[src/rtl/stream_pop_ctrl.sv]
// stream_pop_ctrl: queues "pop N chunks of class S" commands and sequences the stream buffer's per-class oready.
module stream_pop_ctrl #(
  parameter int CQ_DEPTH = 2,
  parameter int CNT_W    = 16,
  parameter int BC_W     = 32
) (
  input  logic             clk,
  input  logic             rst,
  input  logic             cvalid,
  output logic             cready,
  input  logic [1:0]       csize,
  input  logic [CNT_W-1:0] ccount,
  input  logic [3:0]       sb_ovalid,
  output logic [3:0]       sb_oready,
  output logic             rvalid,
  input  logic             rready,
  output logic             rlast,
  output logic [1:0]       rsize,
  output logic             done,
  input  logic             abort,
  output logic             busy,
  output logic [BC_W-1:0]  byte_cnt
);
  localparam int PW = $clog2(CQ_DEPTH);
  typedef enum logic {IDLE, RUN} state_t;
  state_t state_q, state_d;
  logic [1:0] q_size_q [CQ_DEPTH];
  logic [CNT_W-1:0] q_cnt_q [CQ_DEPTH];
  logic [PW:0] wr_q, wr_d, rd_q, rd_d;
  logic [1:0] cur_size_q, cur_size_d;
  logic [CNT_W-1:0] rem_q, rem_d;
  logic done_q, done_d;
  logic [BC_W-1:0] byte_cnt_q, byte_cnt_d, chunk_bytes;
  logic empty, full, push, run, xfer, last;
  logic [1:0] head_size;
  logic [CNT_W-1:0] head_cnt;
  // Pointers carry one wrap bit so full and empty are distinguishable.
  assign empty = wr_q == rd_q;
  assign full = (wr_q[PW] != rd_q[PW]) && (wr_q[PW-1:0] == rd_q[PW-1:0]);
  assign cready = !full && !abort;
  assign push = cvalid && cready;
  assign head_size = q_size_q[rd_q[PW-1:0]];
  assign head_cnt = q_cnt_q[rd_q[PW-1:0]];
  assign run = state_q == RUN;
  assign xfer = run && !abort && sb_ovalid[cur_size_q] && rready;
  assign last = xfer && rem_q == CNT_W'(1);
  assign chunk_bytes = cur_size_q == 2'd3 ? BC_W'(64) : BC_W'(4) << cur_size_q;
  assign sb_oready = (run && rready && !abort) ? 4'b0001 << cur_size_q : 4'b0000;
  assign rvalid = run && !abort && sb_ovalid[cur_size_q];
  assign rlast = run && rem_q == CNT_W'(1);
  assign rsize = run ? cur_size_q : 2'd0;
  assign done = done_q;
  assign busy = run || !empty;
  assign byte_cnt = byte_cnt_q;
  // A zero-count head is left queued at a last transfer so IDLE retires it with its own done pulse.
  always_comb begin
    state_d = state_q;
    cur_size_d = cur_size_q;
    rem_d = rem_q;
    done_d = 1'b0;
    rd_d = rd_q;
    wr_d = wr_q + (PW+1)'(push);
    byte_cnt_d = xfer ? byte_cnt_q + chunk_bytes : byte_cnt_q;
    if (abort) begin
      state_d = IDLE;
      rd_d = wr_q;
    end else if ((!run || (last && head_cnt != '0)) && !empty) begin
      rd_d = rd_q + (PW+1)'(1);
      cur_size_d = head_size;
      rem_d = head_cnt;
      state_d = head_cnt != '0 ? RUN : IDLE;
      done_d = last || head_cnt == '0;
    end else if (xfer) begin
      rem_d = rem_q - CNT_W'(1);
      done_d = last;
      state_d = last ? IDLE : RUN;
    end
  end
  always_ff @(posedge clk) begin
    if (rst) begin
      state_q <= IDLE;
      wr_q <= '0;
      rd_q <= '0;
      cur_size_q <= '0;
      rem_q <= '0;
      done_q <= 1'b0;
      byte_cnt_q <= '0;
    end else begin
      state_q <= state_d;
      wr_q <= wr_d;
      rd_q <= rd_d;
      cur_size_q <= cur_size_d;
      rem_q <= rem_d;
      done_q <= done_d;
      byte_cnt_q <= byte_cnt_d;
    end
  end
  always_ff @(posedge clk) begin
    if (push) begin
      q_size_q[wr_q[PW-1:0]] <= csize;
      q_cnt_q[wr_q[PW-1:0]] <= ccount;
    end
  end
endmodule

[config.mk]
export PLATFORM = asap7
export DESIGN_NAME = stream_pop_ctrl
export DESIGN_NICKNAME = d
export VERILOG_FILES = /design/src/rtl/stream_pop_ctrl.sv
export SDC_FILE = /design/constraint.sdc
export NUM_CORES = 1
export LEC_CHECK = 0
export BUFFER_PORTS_ARGS = -buffer_cell BUFx2_ASAP7_75t_R
export CAP_MARGIN = 15
export CORE_MARGIN = 1.2
export CORE_UTILIZATION = 50
export CORNER = BC
export CTS_CLUSTER_DIAMETER = 5
export CTS_CLUSTER_SIZE = 14
export DETAILED_ROUTE_END_ITERATION = 10
export GPL_TIMING_DRIVEN = 0
export PLACE_DENSITY = 0.73
export SYNTH_ARGS = -nofsm -noshare
export SYNTH_HDL_FRONTEND = slang
export SYNTH_SLANG_ARGS = --single-unit
export TNS_END_PERCENT = 100
[constraint.sdc]
# times in ps, capacitances in fF
create_clock -name clk -period 340 [get_ports clk]
set_input_delay 34 -clock clk [delete_from_list [all_inputs] [get_ports clk]]
set_output_delay 34 -clock clk [all_outputs]
set_load 0.5 [all_outputs]
# --- After elaboration in Yosys (flattened, before gate mapping) ---
# Memories as Yosys holds them, arrays and structs flattened. A register that Yosys moved wholly into a read port is not among the register bits.
# Cells that the tools add are included.
op_classes:
  add_sub_neg: 4
  order_cmp: 1
  n_eq_ne: 5
  shift: 2
  muxes: 19
  bitwise_logic: 1
  reduce_logical: 26
ops:
  columns: ["op", "count"]
  rows:
  - ["adder 32 bit", 1]
  - ["2-to-1 mux 16 bit", 2]
  - ["2-to-1 mux 32 bit", 1]
  - ["<< shifter 3 x 2 -> 32 bit, first input constant", 1]
  - ["== test 16 x 1 -> 1 bit, second input constant", 1]
  - ["logical NOT 16 bit", 1]
  - ["nonzero test 16 bit", 1]
  - ["subtractor 16 x 1 -> 16 bit, second input constant", 1]
  - ["logical AND 1 bit", 12]
  - ["2-to-1 mux 1 bit", 11]
  - ["2-to-1 mux 2 bit", 3]
  - ["logical NOT 1 bit", 4]
  - ["2-to-1 mux 4 bit", 1]
  - ["AND reduction 2 bit", 2]
  - ["nonzero test 2 bit", 2]
  - ["<< shifter 1 x 2 -> 4 bit, first input constant", 1]
  - ["logical OR 1 bit", 3]
  - ["< comparator 2 x 3 -> 1 bit, second input constant", 1]
  - ["adder 2 x 1 -> 2 bit", 1]
  - ["adder 2 x 1 -> 2 bit, second input constant", 1]
  - ["binary-select mux 1 bit (select 2 bit)", 1]
  - ["== test 2 bit", 1]
  - ["== test 2 bit, second input constant", 1]
  - ["OR reduction 2 bit", 1]
  - ["3 further kinds", 3]
totals:
  register_bits: 54
  mem_bits_rw: 36
  in_bits: 27
  output_inout_bits: 43
  wordCells: 66
  n_memories: 2
memory_table:
  columns: ["memory", "depth", "width", "rd", "rd_ports_with_merged_regs", "wr", "line_no", "source"]
  rows:
  - ["q_cnt_q", 2, 16, 1, 1, 1, "28", "logic [CNT_W-1:0] q_cnt_q [CQ_DEPTH];"]
  - ["q_size_q", 2, 2, 1, 1, 1, "27", "logic [1:0] q_size_q [CQ_DEPTH];"]

# --- Longest topological paths before layout ---
# Gate-level depths: netlist of the first run.
logic_depth:
  depth_word: 12
  depth_mapped: 10
  mapped_depth_nobuf: 7

# --- Worst setup path after synthesis of the first run ---
# Ideal clock, no wire load.
synth_timing:
  path_kind: "flip-flop to flip-flop"
  from: "register cur_size_q[0] (read register of q_size_q)"
  to: "register byte_cnt_q[27] (netlist: byte_cnt[27])"
  setup_ps: 14.9
  arrival_time_ps: 251.6
  t_required_ps: 325.1
  path_slack_ps: 73.5
  stages_incl_launch_ff: 11
  path_buffers: 3
  synth_period_minus_slack_ps: 266.5
  cell_sequence: "DFFHQNx1 -> BUFx4f -> NAND2x1 -> OA211x2 -> OR5x1 -> BUFx6f -> OR5x1 -> BUFx3 -> OR4x1 -> XNOR2x1 -> AND2x4"
synth_between:
  elab_chain_cells: 4
  word_cells_on_any_way: 8
  classes_between: "1 x add/sub; 1 x eq/ne; 1 x shift; 3 x mux; 2 x reduce/logical"
synth_lines:
  columns: ["element", "line_no", "source"]
  rows:
  - ["start, declared", "30", "logic [1:0] cur_size_q, cur_size_d;"]
  - ["branches (longest 4 deep; another with adder 32 bit)", null, null]
  - ["end signal, assigned", "95", "byte_cnt_q <= byte_cnt_d;"]
  - ["end, declared", "33", "logic [BC_W-1:0] byte_cnt_q, byte_cnt_d, chunk_bytes;"]
# Parallel ways; which one is timed is not known. The select of a mux whose other input is x is not followed.
# A chain may end at the register's enable or synchronous reset.

# --- Final worst setup path of the first run ---
layout_timing:
  from: "register cur_size_q[0] (read register of q_size_q)"
  to: "register rem_q[8]"
layout_between:
  elab_chain_cells: 10
  word_cells_on_any_way: 11
  classes_between: "3 x mux; 8 x reduce/logical"
layout_lines:
  columns: ["element", "line_no", "source"]
  rows:
  - ["binary-select mux 1 bit (select 2 bit) (*)", "45", "assign xfer = run && !abort && sb_ovalid[cur_size_q] && rready;"]
  - ["2-to-1 mux 1 bit (implied by the code) (*)", "45", null]
  - ["logical AND 1 bit (*) (2 in series)", "45", null]
  - ["logical AND 1 bit", "46", "assign last = xfer && rem_q == CNT_W'(1);"]
  - ["logical AND 1 bit", "67", "end else if ((!run || (last && head_cnt != '0)) && !empty) begin"]
  - ["logical OR 1 bit", "67", null]
  - ["logical AND 1 bit", "67", null]
  - ["nonzero test 2 bit (no source line)", null, null]
  - ["AND reduction 2 bit (no source line)", null, null]
  - ["end signal, assigned", "93", "rem_q <= rem_d;"]
  - ["end, declared", "31", "logic [CNT_W-1:0] rem_q, rem_d;"]
# Mark *: on every way between the ends. The rest lies on a longest branch, timed or not. The select of a mux whose other input is x is not followed.

==> impl_results.rst, run 1 <==
.. list-table::
   :header-rows: 1

   * - Metric
     - Value
   * - Run status
     - completed
   * - Worst Setup Path Type
     - flop to flop
   * - Netlist Area Pre-Place
     - 72.39 um2
   * - Relative slew margins
     - 83.23%
   * - Data required time at the worst endpoint
     - 378 ps
   * - Largest net degree at the start of global routing
     - 14
   * - Max-cap violation count
     - 0
   * - Routed Antenna Nets
     - 0
   * - Max Fanout on Critical Path
     - 10
   * - Total number of vias
     - 5301
   * - Total CTS buffers
     - 9
   * - Setup repair after global routing missed its margin
     - no
   * - Worst setup EP type
     - flop
   * - Initial core utilization
     - 50.83%
   * - Overall die width
     - 14.43 um
   * - Cell breakdown of the critical path
     - BUFx4f -> NAND2x1 -> OA211x2 -> OR3x1 -> BUFx3 -> AO21x1 -> BUFx2 -> BUFx2 -> OR4x1 -> NAND3x1
   * - Worst hold-check path type
     - input pin to flop
   * - Cell at the slowest stage of the critical path
     - DFFHQNx1_ASAP7_75t_R
   * - Switching power summed over all nets
     - 0.4690 mW
   * - Sequential area share after synthesis
     - 36.66%
   * - Sequential power share
     - 43.5%
   * - Root buffer cell
     - BUFx4_ASAP7_75t_R
   * - Cell types with the largest area share after synthesis
     - DFFHQNx1_ASAP7_75t_R (37%), AO21x1_ASAP7_75t_R (7.6%), NOR2x1_ASAP7_75t_R (6.0%)
   * - Ratio of final minimum period to clock period
     - 84.60%
   * - Final Hold Vio Count
     - 0
   * - Number of instances in the synthesized netlist
     - 580
   * - Worst-skew pair later-pin latency
     - 49 ps
   * - Vert. Die Dim
     - 14.43 um
   * - Number of buffers added for setup after CTS
     - 0
   * - Placed wire-length estimate
     - 1.089 mm
   * - Yosys top cell by area
     - DFFHQNx1_ASAP7_75t_R
   * - Drt pass-1 iters
     - 4
   * - Most frequently used flop master after synthesis
     - DFFHQNx1_ASAP7_75t_R
   * - Most numerous cell types in the synthesized netlist
     - DFFHQNx1_ASAP7_75t_R (91), AO21x1_ASAP7_75t_R (63), INVx1_ASAP7_75t_R (51), NOR2x1_ASAP7_75t_R (50)
   * - Number of nets in the finished design
     - 702
   * - Max Fclk
     - 3.477 GHz
   * - Power density cells
     - 17060 nW/um2
   * - Via count of the first global-routing pass
     - 4977
   * - Routed length on M4
     - 110 um
   * - Number of distinct library cells after synthesis
     - 32
   * - Dominant cell by count in the synthesized netlist
     - DFFHQNx1_ASAP7_75t_R
   * - Sum of routed wire length over all layers
     - 1.437 mm
   * - Static leakage
     - 52.98 nW
   * - Biggest cell delay along the critical path
     - 50 ps
   * - Area Growth Syn to Fin
     - 14.40%
   * - Post-layout min period
     - 287.6 ps
   * - Most numerous cell on the critical path
     - BUFx2_ASAP7_75t_R
   * - Top-level I/O count
     - 70
   * - Die ar.
     - 208.3 um2
   * - Placer's final routability congestion estimate
     - 0.5657
   * - Number of rows in the core area
     - 44
   * - Average vias per placed instance
     - 6.902
   * - Number of buffer and inverter instances along the worst setup path
     - 4
   * - Fraction of synthesis flops using an asynchronous set or reset pin
     - 0%
   * - Total negative slack for setup checks
     - 0 ps
   * - Count of warnings emitted by yosys
     - 1
   * - Buffers on Ports
     - 65
   * - CTS Sinks
     - 91
   * - M3 routed WL
     - 723 um
   * - Yosys top cell area share
     - 36.66%
   * - Logic gate share of total power
     - 38.6%
   * - Tot GR Track Use
     - 8.487%
   * - Floorplan Core Area
     - 142.4 um2
   * - Design internal power
     - 0.9441 mW
   * - Number of levels in the clock H-tree
     - 3
   * - Remaining DRCs
     - 0
   * - Total of cells resized after clock tree synthesis
     - 0
   * - Endpoints failing setup
     - 0
   * - Critical Path Source Type
     - flop
   * - Routed length on M2
     - 561 um
   * - Worst vdd ir
     - 4268 uV
   * - Ant diodes
     - 0
   * - Count of pins over their slew limit
     - 0
   * - Endpoint arrival time on the critical path
     - 325 ps
   * - Net switching fraction of the power
     - 33.19%
   * - Ratio of cells with drive above 1 in the final layout
     - 32.79%
   * - First-pass GRT wire length
     - 2.351 mm
   * - Relative contribution of the clock network to total power
     - 17.8%
   * - Worst slew pin tran
     - 53.67 ps
   * - Post-DR wirelength/cell
     - 1.871 um
   * - Initial DRC Count
     - 139
   * - Register clock-pin slew on the reported worst setup and hold paths
     - 20 ps
   * - Post-placement setup slack
     - 53.38 ps
   * - Mean instance size in the synthesized netlist
     - 0.1248 um2
   * - Setup slack after layout
     - 52.36 ps
   * - Hold Worst Slack
     - 9.194 ps
   * - CTS tree
     - built
   * - Number of buffers between clock root and the deepest sink
     - 2
   * - Flip-flop and latch count after synthesis
     - 91
   * - Delay-heaviest family, CP
     - buffers and inverters
   * - GR Overflow Total
     - 0
   * - Worst clock skew
     - 3.284 ps
## layer usage
layer,share of wire [%],vias up,GRT usage [%]
M1,-,2176,-
M6,0,0,0
M3,50,264,17.61
M2,39,2814,18.94
M4,7.7,45,2.048
M5,2.9,2,2.589
M7,0,-,0
## path summary, 6_finish.rpt
check / end / start / cells past startpoint / slack, ps
min: q_size_q[1][0] / csize[0] / 3 / 9
min reg2reg: q_cnt_q[0][9] / q_cnt_q[0][9] / 2 / 48
max: rem_q[8] / cur_size_q[0] / 10 / 52
max reg2reg: rem_q[8] / cur_size_q[0] / 10 / 52
## worst min-delay path: stages
cell	delay [ps]
BUFx2_ASAP7_75t_R	10
BUFx2_ASAP7_75t_R	13
AO21x1_ASAP7_75t_R	14
## kinds of logic after synthesis
group                  share of synthesized area [%]
AO/OA/AOI/OAI                                  14.76
XOR/XNOR                                       6.123
flip-flops                                     36.66
other                                        0.06042
AND/OR/NAND/NOR                                34.76
buffers and inverters                          7.633
## what timing repair did
item / CTS / global route
hold buffers: 18 / 0
endpoints found under the hold margin: 35 / 0
endpoints found under the setup margin: 0 / 0
## area by class of cell
cell class	count	area, um2
plain buffers	42	3.295
inverters	51	2.231
fillers	753	59.60
clock buffers	16	1.764
repair buffers	83	6.051
tie cells	2	0.08748
multi-input cells	395	40.28
flip-flops and latches	91	26.54
well taps	88	2.566
## cells in the final DEF, fill, tap and decap left out, types with 3 or more instances in the layout
cell                  instances
AND3x1_ASAP7_75t_R           33
AOI211x1_ASAP7_75t_R          4
XOR2x2_ASAP7_75t_R            6
AND2x2_ASAP7_75t_R           44
OAI21x1_ASAP7_75t_R          18
OR5x1_ASAP7_75t_R            11
AND5x1_ASAP7_75t_R           14
NAND2x1_ASAP7_75t_R          16
INVx1_ASAP7_75t_R            51
OR4x1_ASAP7_75t_R            20
OA21x2_ASAP7_75t_R            3
BUFx2_ASAP7_75t_R           121
XNOR2x2_ASAP7_75t_R          14
DFFHQNx1_ASAP7_75t_R         91
BUFx4f_ASAP7_75t_R            5
BUFx3_ASAP7_75t_R             3
OA211x2_ASAP7_75t_R           5
NOR2x1_ASAP7_75t_R           50
AND4x1_ASAP7_75t_R           13
XNOR2x1_ASAP7_75t_R           7
OR3x1_ASAP7_75t_R            44
NAND3x1_ASAP7_75t_R          10
AOI21x1_ASAP7_75t_R           6
OR2x2_ASAP7_75t_R             6
BUFx4_ASAP7_75t_R             9
AO21x1_ASAP7_75t_R           63
## metrics by stage
step / utilization, % / std cells / power [mW] / cell area, um2
floorplan: - / 581 / 1.103 / 72.43
global placement: 55.99 / 734 / 1.161 / 79.74
detailed placement: 55.99 / 734 / 1.168 / 79.74
CTS: 58.15 / 768 / 1.412 / 82.81
global route: 58.15 / 768 / 1.455 / 82.81
finish: 58.15 / 768 / 1.413 / 82.81
## registers in the layout (all words and copies together), names as in the netlist, named ones only
name,count
rd_q,2
byte_cnt,30
q_cnt_q,32
rem_q,16
cur_size_q,2
wr_q,2
run,1
done,1
q_size_q,4
## power groups by stage
stage | logic (mW) | registers, mW | clock network [mW]
finish | 0.546 | 0.615 | 0.252
global route | 0.567 | 0.621 | 0.267
CTS | 0.543 | 0.616 | 0.254
detailed placement | 0.537 | 0.631 | 0
global placement | 0.531 | 0.630 | 0
floorplan | 0.482 | 0.622 | 0
Power figures use the tool's default switching activity.
==> inputs of run 2 (changes only) <==
--- a/config.mk
+++ b/config.mk
@@ -14,7 +14,7 @@
 export CTS_CLUSTER_SIZE = 14
 export DETAILED_ROUTE_END_ITERATION = 10
 export GPL_TIMING_DRIVEN = 0
-export PLACE_DENSITY = 0.73
+export PLACE_DENSITY = 0.76
 export SYNTH_ARGS = -nofsm -noshare
 export SYNTH_HDL_FRONTEND = slang
 export SYNTH_SLANG_ARGS = --single-unit
==> constraint.sdc (replaced) <==
# times in ps, capacitances in fF
create_clock -name clk -period 250 [get_ports clk]
set_input_delay 25 -clock clk [delete_from_list [all_inputs] [get_ports clk]]
set_output_delay 25 -clock clk [all_outputs]
set_load 0.5 [all_outputs]
==> impl_results.rst, run 2 (synthesis results as in run 1) <==
.. list-table::
   :header-rows: 1

   * - Metric
     - Value
   * - Initial DRC Count
     - 215
   * - Worst-skew pair later-pin latency
     - 50 ps
   * - Final Hold Vio Count
     - 0
   * - Endpoints failing setup
     - 25
   * - Worst R2R End
     - byte_cnt[29]
   * - Violated checks
     - negative setup slack
   * - First-pass GRT wire length
     - 2.413 mm
   * - Max-cap violation count
     - 0
   * - Layout filler cell count
     - 687
   * - Via count of the first global-routing pass
     - 5282
   * - Placer's final routability congestion estimate
     - 0.5705
   * - Endpoint arrival time on the critical path
     - 307 ps
   * - Ratio of cells with drive above 1 in the final layout
     - 38.99%
   * - Max Fclk
     - 3.774 GHz
   * - Setup slack after layout
     - -14.98 ps
   * - Ant diodes
     - 0
   * - Cell at the slowest stage of the critical path
     - DFFHQNx1_ASAP7_75t_R
   * - Root buffer cell
     - BUFx4_ASAP7_75t_R
   * - Placed wire-length estimate
     - 1.083 mm
   * - Final cell count without fillers
     - 824
   * - Number of rows in the core area
     - 44
   * - Max reg flops
     - 32
   * - Top-level I/O count
     - 70
   * - Setup repair after global routing missed its margin
     - yes
   * - Count of pins over their slew limit
     - 0
   * - Die ar.
     - 208.3 um2
   * - Largest net degree at the start of global routing
     - 15
   * - Post-Layout Inst Area
     - 89.65 um2
   * - Tot GR Track Use
     - 8.781%
   * - Area Growth Syn to Fin
     - 23.85%
   * - Max Fanout on Critical Path
     - 6
   * - Remaining DRCs
     - 0
   * - Critical register-to-register path startpoint
     - cur_size_q[0]
   * - Layout Utilization
     - 62.95%
   * - Register clock-pin slew on the reported worst setup and hold paths
     - 20 ps
   * - Post-detailed-placement cell area
     - 79.97 um2
   * - Run status
     - finished, violations left
   * - Worst setup EP type
     - flop
   * - CTS tree
     - built
   * - R2R setup slack
     - -15 ps
   * - Hold-critical path depth
     - 3
   * - Leading cell types in the layout, fill and taps excluded
     - BUFx2_ASAP7_75t_R (132), DFFHQNx1_ASAP7_75t_R (90), AO21x1_ASAP7_75t_R (63)
   * - Ratio of final minimum period to clock period
     - 106.0%
   * - Most common library cell in the layout ignoring fill and taps
     - BUFx2_ASAP7_75t_R
   * - Number of buffers between clock root and the deepest sink
     - 2
   * - Total CTS buffers
     - 9
   * - Data required time at the worst endpoint
     - 292 ps
   * - Static leakage
     - 61.18 nW
   * - Vert. Die Dim
     - 14.43 um
   * - Post-placement setup slack
     - -22.03 ps
   * - GR Overflow Total
     - 0
   * - Hold path start
     - ccount[6]
   * - Total negative slack for setup checks
     - -150.3 ps
   * - Relative slew margins
     - 84.96%
   * - Overall power of the completed layout
     - 2.075 mW
   * - Number of levels in the clock H-tree
     - 3
   * - Initial core utilization
     - 50.83%
   * - Post-DR wirelength/cell
     - 1.874 um
   * - Floorplan Core Area
     - 142.4 um2
   * - Sum of routed wire length over all layers
     - 1.544 mm
   * - Buffers on Ports
     - 65
   * - R2R cell count
     - 10
   * - Biggest cell delay along the critical path
     - 49 ps
   * - Cell breakdown of the critical path
     - BUFx6f -> NAND2x1 -> OA211x2 -> OR5x1 -> BUFx6f -> OR5x1 -> BUFx3 -> OR4x1 -> XNOR2x1 -> AND2x4
   * - Endpoint, Worst Hold
     - q_cnt_q[0][6]
   * - Number of nets in the finished design
     - 758
   * - Worst slew pin tran
     - 48.12 ps
   * - Overall die width
     - 14.43 um
   * - Routed Antenna Nets
     - 0
   * - Drt pass-1 iters
     - 4
   * - CTS Sinks
     - 91
   * - Total number of vias
     - 5750
   * - Critical Path Source Type
     - flop
   * - Worst clock skew
     - 3.959 ps
   * - Number of placed instances with taps included
     - 734
   * - Hold Worst Slack
     - 1.039 ps
   * - Worst hold-check path type
     - input pin to flop
   * - Power density cells
     - 23150 nW/um2
   * - Average vias per placed instance
     - 6.978
   * - Post-layout min period
     - 265.0 ps
   * - Worst Setup Path Type
     - flop to flop
   * - Worst vdd ir
     - 6650 uV
==> run 2: changes by cell type in the layout (fill, tap and decap cells not counted), sizes merged <==
cell,delta
OR3,+1
BUF,+54
INV,+1
==> run 2: what timing repair did <==
item                       CTS  global route
hold buffers                33             7
gates resized for setup     20            10
gates cloned                 3             1
pin swaps                   18            26
hold endpoints to repair    36            10
setup endpoints to repair   32            36
setup buffers               22             8
==> run 2: power breakdown <==
part,internal (mW),switching [mW]
logic,0.465,0.376
registers,0.731,0.108
clock network,0.203,0.192
==> run 2: per-layer routing <==
layer,global-route usage (%),up-vias,wire length [um]
M6,0,0,0
M1,-,2292,-
M4,2.161,53,125
M5,2.628,0,43
M7,0,-,0
M2,18.91,3063,585
M3,18.80,342,790
==> run 2: worst max path at each step <==
stage                        from      endpoint  depth (start not counted)
global placement    cur_size_q[0]  byte_cnt[27]                         10
detailed placement           flop     rem_q[10]                          9
CTS                 cur_size_q[0]  byte_cnt[27]                         10
floorplan           cur_size_q[0]  byte_cnt[27]                         10
global route        cur_size_q[0]  byte_cnt[27]                         10
finish              cur_size_q[0]  byte_cnt[29]                         10
==> run 2: worst max-delay path, delay by kind of cell (launching register included) <==
family                 cells  cell delay [ps]
AND/OR/NAND/NOR            5              117
buffers and inverters      3               51
AO/OA/AOI/OAI              1               27
XOR/XNOR                   1               11
flip-flops                 1               49
==> run 2: area by class of cell <==
cell class / instances / area, um2 / area share (%)
repair buffers: 138 / 11.01 / 12.28
well taps: 88 / 2.566 / 2.862
clock inverters: 1 / 0.1021 / 0.1138
tie cells: 2 / 0.08748 / 0.09758
clock buffers: 15 / 2.012 / 2.244
plain buffers: 42 / 4.024 / 4.489
flip-flops and latches: 91 / 26.55 / 29.61
inverters: 51 / 2.245 / 2.504
multi-input cells: 396 / 41.06 / 45.80
==> inputs of run 3 (changes only) <==
--- a/config.mk
+++ b/config.mk
@@ -5,6 +5,7 @@
 export SDC_FILE = /design/constraint.sdc
 export NUM_CORES = 1
 export LEC_CHECK = 0
+export ABC_CLOCK_PERIOD_IN_PS = 250
 export BUFFER_PORTS_ARGS = -buffer_cell BUFx2_ASAP7_75t_R
 export CAP_MARGIN = 15
 export CORE_MARGIN = 1.2
@@ -15,6 +16,7 @@
 export DETAILED_ROUTE_END_ITERATION = 10
 export GPL_TIMING_DRIVEN = 0
 export PLACE_DENSITY = 0.76
+export REMOVE_ABC_BUFFERS = 1
 export SYNTH_ARGS = -nofsm -noshare
 export SYNTH_HDL_FRONTEND = slang
 export SYNTH_SLANG_ARGS = --single-unit
==> impl_results.rst, run 3 (synthesis results as in run 1) <==
.. list-table::
   :header-rows: 1

   * - Metric
     - Value
   * - Run status
     - finished, violations left
   * - Violated checks
     - negative setup slack
   * - Max Fanout on Critical Path
     - 7
   * - Critical Path Source Type
     - flop
   * - Vert. Die Dim
     - 14.43 um
   * - Initial core utilization
     - 50.83%
   * - Top-level I/O count
     - 70
   * - Total number of vias
     - 5463
   * - Post-placement setup slack
     - -109.3 ps
   * - Worst vdd ir
     - 6314 uV
   * - Setup repair after global routing missed its margin
     - yes
   * - Largest net degree at the start of global routing
     - 49
   * - Floorplan Core Area
     - 142.4 um2
   * - Number of levels in the clock H-tree
     - 3
   * - Static leakage
     - 56.76 nW
   * - Endpoints failing setup
     - 25
   * - Hold Worst Slack
     - 5.235 ps
   * - Max reg flops
     - 32
   * - Worst slew pin tran
     - 141.4 ps
   * - Root buffer cell
     - BUFx4_ASAP7_75t_R
   * - Post-Layout Inst Area
     - 86.36 um2
   * - Die ar.
     - 208.3 um2
   * - Number of nets in the finished design
     - 721
   * - Worst setup EP type
     - flop
   * - Final Hold Vio Count
     - 0
   * - Post-DR wirelength/cell
     - 1.765 um
   * - Count of pins over their slew limit
     - 0
   * - Area of combinational cells with multiple inputs
     - 41.67 um2
   * - Data required time at the worst endpoint
     - 292 ps
   * - Max-cap violation count
     - 0
   * - Register clock-pin slew on the reported worst setup and hold paths
     - 22 ps
   * - First-pass GRT wire length
     - 2.281 mm
   * - CTS tree
     - built
   * - Number of rows in the core area
     - 44
   * - Number of buffers between clock root and the deepest sink
     - 2
   * - Remaining DRCs
     - 0
   * - Max Fclk
     - 3.817 GHz
   * - Post-layout min period
     - 262.0 ps
   * - Storage element area
     - 26.61 um2
   * - Relative slew margins
     - 55.81%
   * - CTS Sinks
     - 91
   * - Buffers on Ports
     - 67
   * - Initial DRC Count
     - 100
   * - Worst Setup Path Type
     - flop to flop
   * - Overall die width
     - 14.43 um
   * - Endpoint arrival time on the critical path
     - 304 ps
   * - Post-detailed-placement cell area
     - 76.73 um2
   * - Critical register-to-register path startpoint
     - cur_size_q[0]
   * - Worst hold-check path type
     - input pin to flop
   * - Hold path start
     - abort
   * - Power density cells
     - 23590 nW/um2
   * - Ant diodes
     - 0
   * - Sum of routed wire length over all layers
     - 1.389 mm
   * - Worst clock skew
     - 3.622 ps
   * - Worst-skew pair later-pin latency
     - 50 ps
   * - Drt pass-1 iters
     - 4
   * - Layout filler cell count
     - 722
   * - Setup slack after layout
     - -12.00 ps
   * - Total CTS buffers
     - 9
   * - Critical path origin
     - cur_size_q[0]
   * - Average vias per placed instance
     - 6.942
   * - Layout Utilization
     - 60.64%
   * - Ratio of final minimum period to clock period
     - 104.8%
   * - Routed Antenna Nets
     - 0
   * - Area Growth Syn to Fin
     - 19.29%
   * - Ratio of cells with drive above 1 in the final layout
     - 36.48%
   * - Placed wire-length estimate
     - 885.6 um
   * - Via count of the first global-routing pass
     - 5076
   * - Tot GR Track Use
     - 8.173%
   * - GR Overflow Total
     - 0
   * - Placer's final routability congestion estimate
     - 0.5511
   * - Leading cell types in the layout, fill and taps excluded
     - BUFx2_ASAP7_75t_R (105), DFFHQNx1_ASAP7_75t_R (86), AO21x1_ASAP7_75t_R (62)
   * - Most common library cell in the layout ignoring fill and taps
     - BUFx2_ASAP7_75t_R
[run 3: changes by cell type in the layout (fill, tap and decap cells not counted), moves of 3 or more]
cell | before | now
AND2x2_ASAP7_75t_R | 44 | 41
AND2x4_ASAP7_75t_R | 2 | 5
BUFx2_ASAP7_75t_R | 132 | 105
BUFx4f_ASAP7_75t_R | 4 | 0
BUFx6f_ASAP7_75t_R | 20 | 5
DFFHQNx1_ASAP7_75t_R | 90 | 86
DFFHQNx2_ASAP7_75t_R | 1 | 5
INVx3_ASAP7_75t_R | 0 | 3
OA21x2_ASAP7_75t_R | 3 | 6
OAI21x1_ASAP7_75t_R | 18 | 21
[run 3: where the power goes]
group          leakage [nW]  switching (mW)  internal, mW
logic                  40.0           0.344         0.425
registers              14.8           0.122         0.732
clock network          1.94           0.208         0.206
total                  56.8           0.673          1.36
[run 3: layer usage]
metal  vias up  part of all wire, %  wire length [um]  GRT usage, %
M1        2232                    -                 -             -
M2        2884                   37               516         17.48
M3         297                   52               720         17.37
M4          46                  7.8               109         2.461
M5           2                  3.0                41         2.256
M6           2                    0                 0             0
M7           -                    0                 0             0
[run 3: worst paths after layout]
path                            cells past startpoint  slack, ps            end
worst max register to register                      7        -12   byte_cnt[27]
worst min register to register                      2         49   byte_cnt[30]
worst min-delay path                                3          5  cur_size_q[0]
worst max-delay path                                7        -12   byte_cnt[27]
[run 3: critical path, cell delays in order (launching register included)]
cell and delay (ps):
DFFHQNx2_ASAP7_75t_R 55, AO21x1_ASAP7_75t_R 22, AO221x1_ASAP7_75t_R 25, OR5x2_ASAP7_75t_R 43, OR5x2_ASAP7_75t_R 48, OR4x1_ASAP7_75t_R 32
XNOR2x1_ASAP7_75t_R 12, AND2x4_ASAP7_75t_R 15
[run 3: repair_timing]
| action | CTS | global route |
|---|---|---|
| endpoints found under the setup margin | 81 | 35 |
| hold buffers | 37 | 0 |
| endpoints found under the hold margin | 37 | 0 |
| setup buffers | 23 | 8 |
| gates cloned | 8 | 0 |
| pin swaps | 28 | 21 |
| resized for setup | 24 | 3 |
[run 3: final cells by class]
cell class	instances	area share, %
multi-input combinational	403	48.25
inverter	51	2.684
tie	2	0.1013
tap	88	2.971
clock inverter	5	0.7598
clock buffer	11	2.077
sequential	91	30.81
timing repair buffer	136	12.34
[run 3: through the flow]
stage | setup TNS [ps] | power, mW | cells
after floorplan | -1654 | 1.466 | 539
final | -133.8 | 2.037 | 787
after global placement | -3778 | 1.541 | 694
after global routing | -250.7 | 2.093 | 787
after CTS | -109.9 | 2.018 | 779
after detailed placement | -3866 | 1.553 | 695
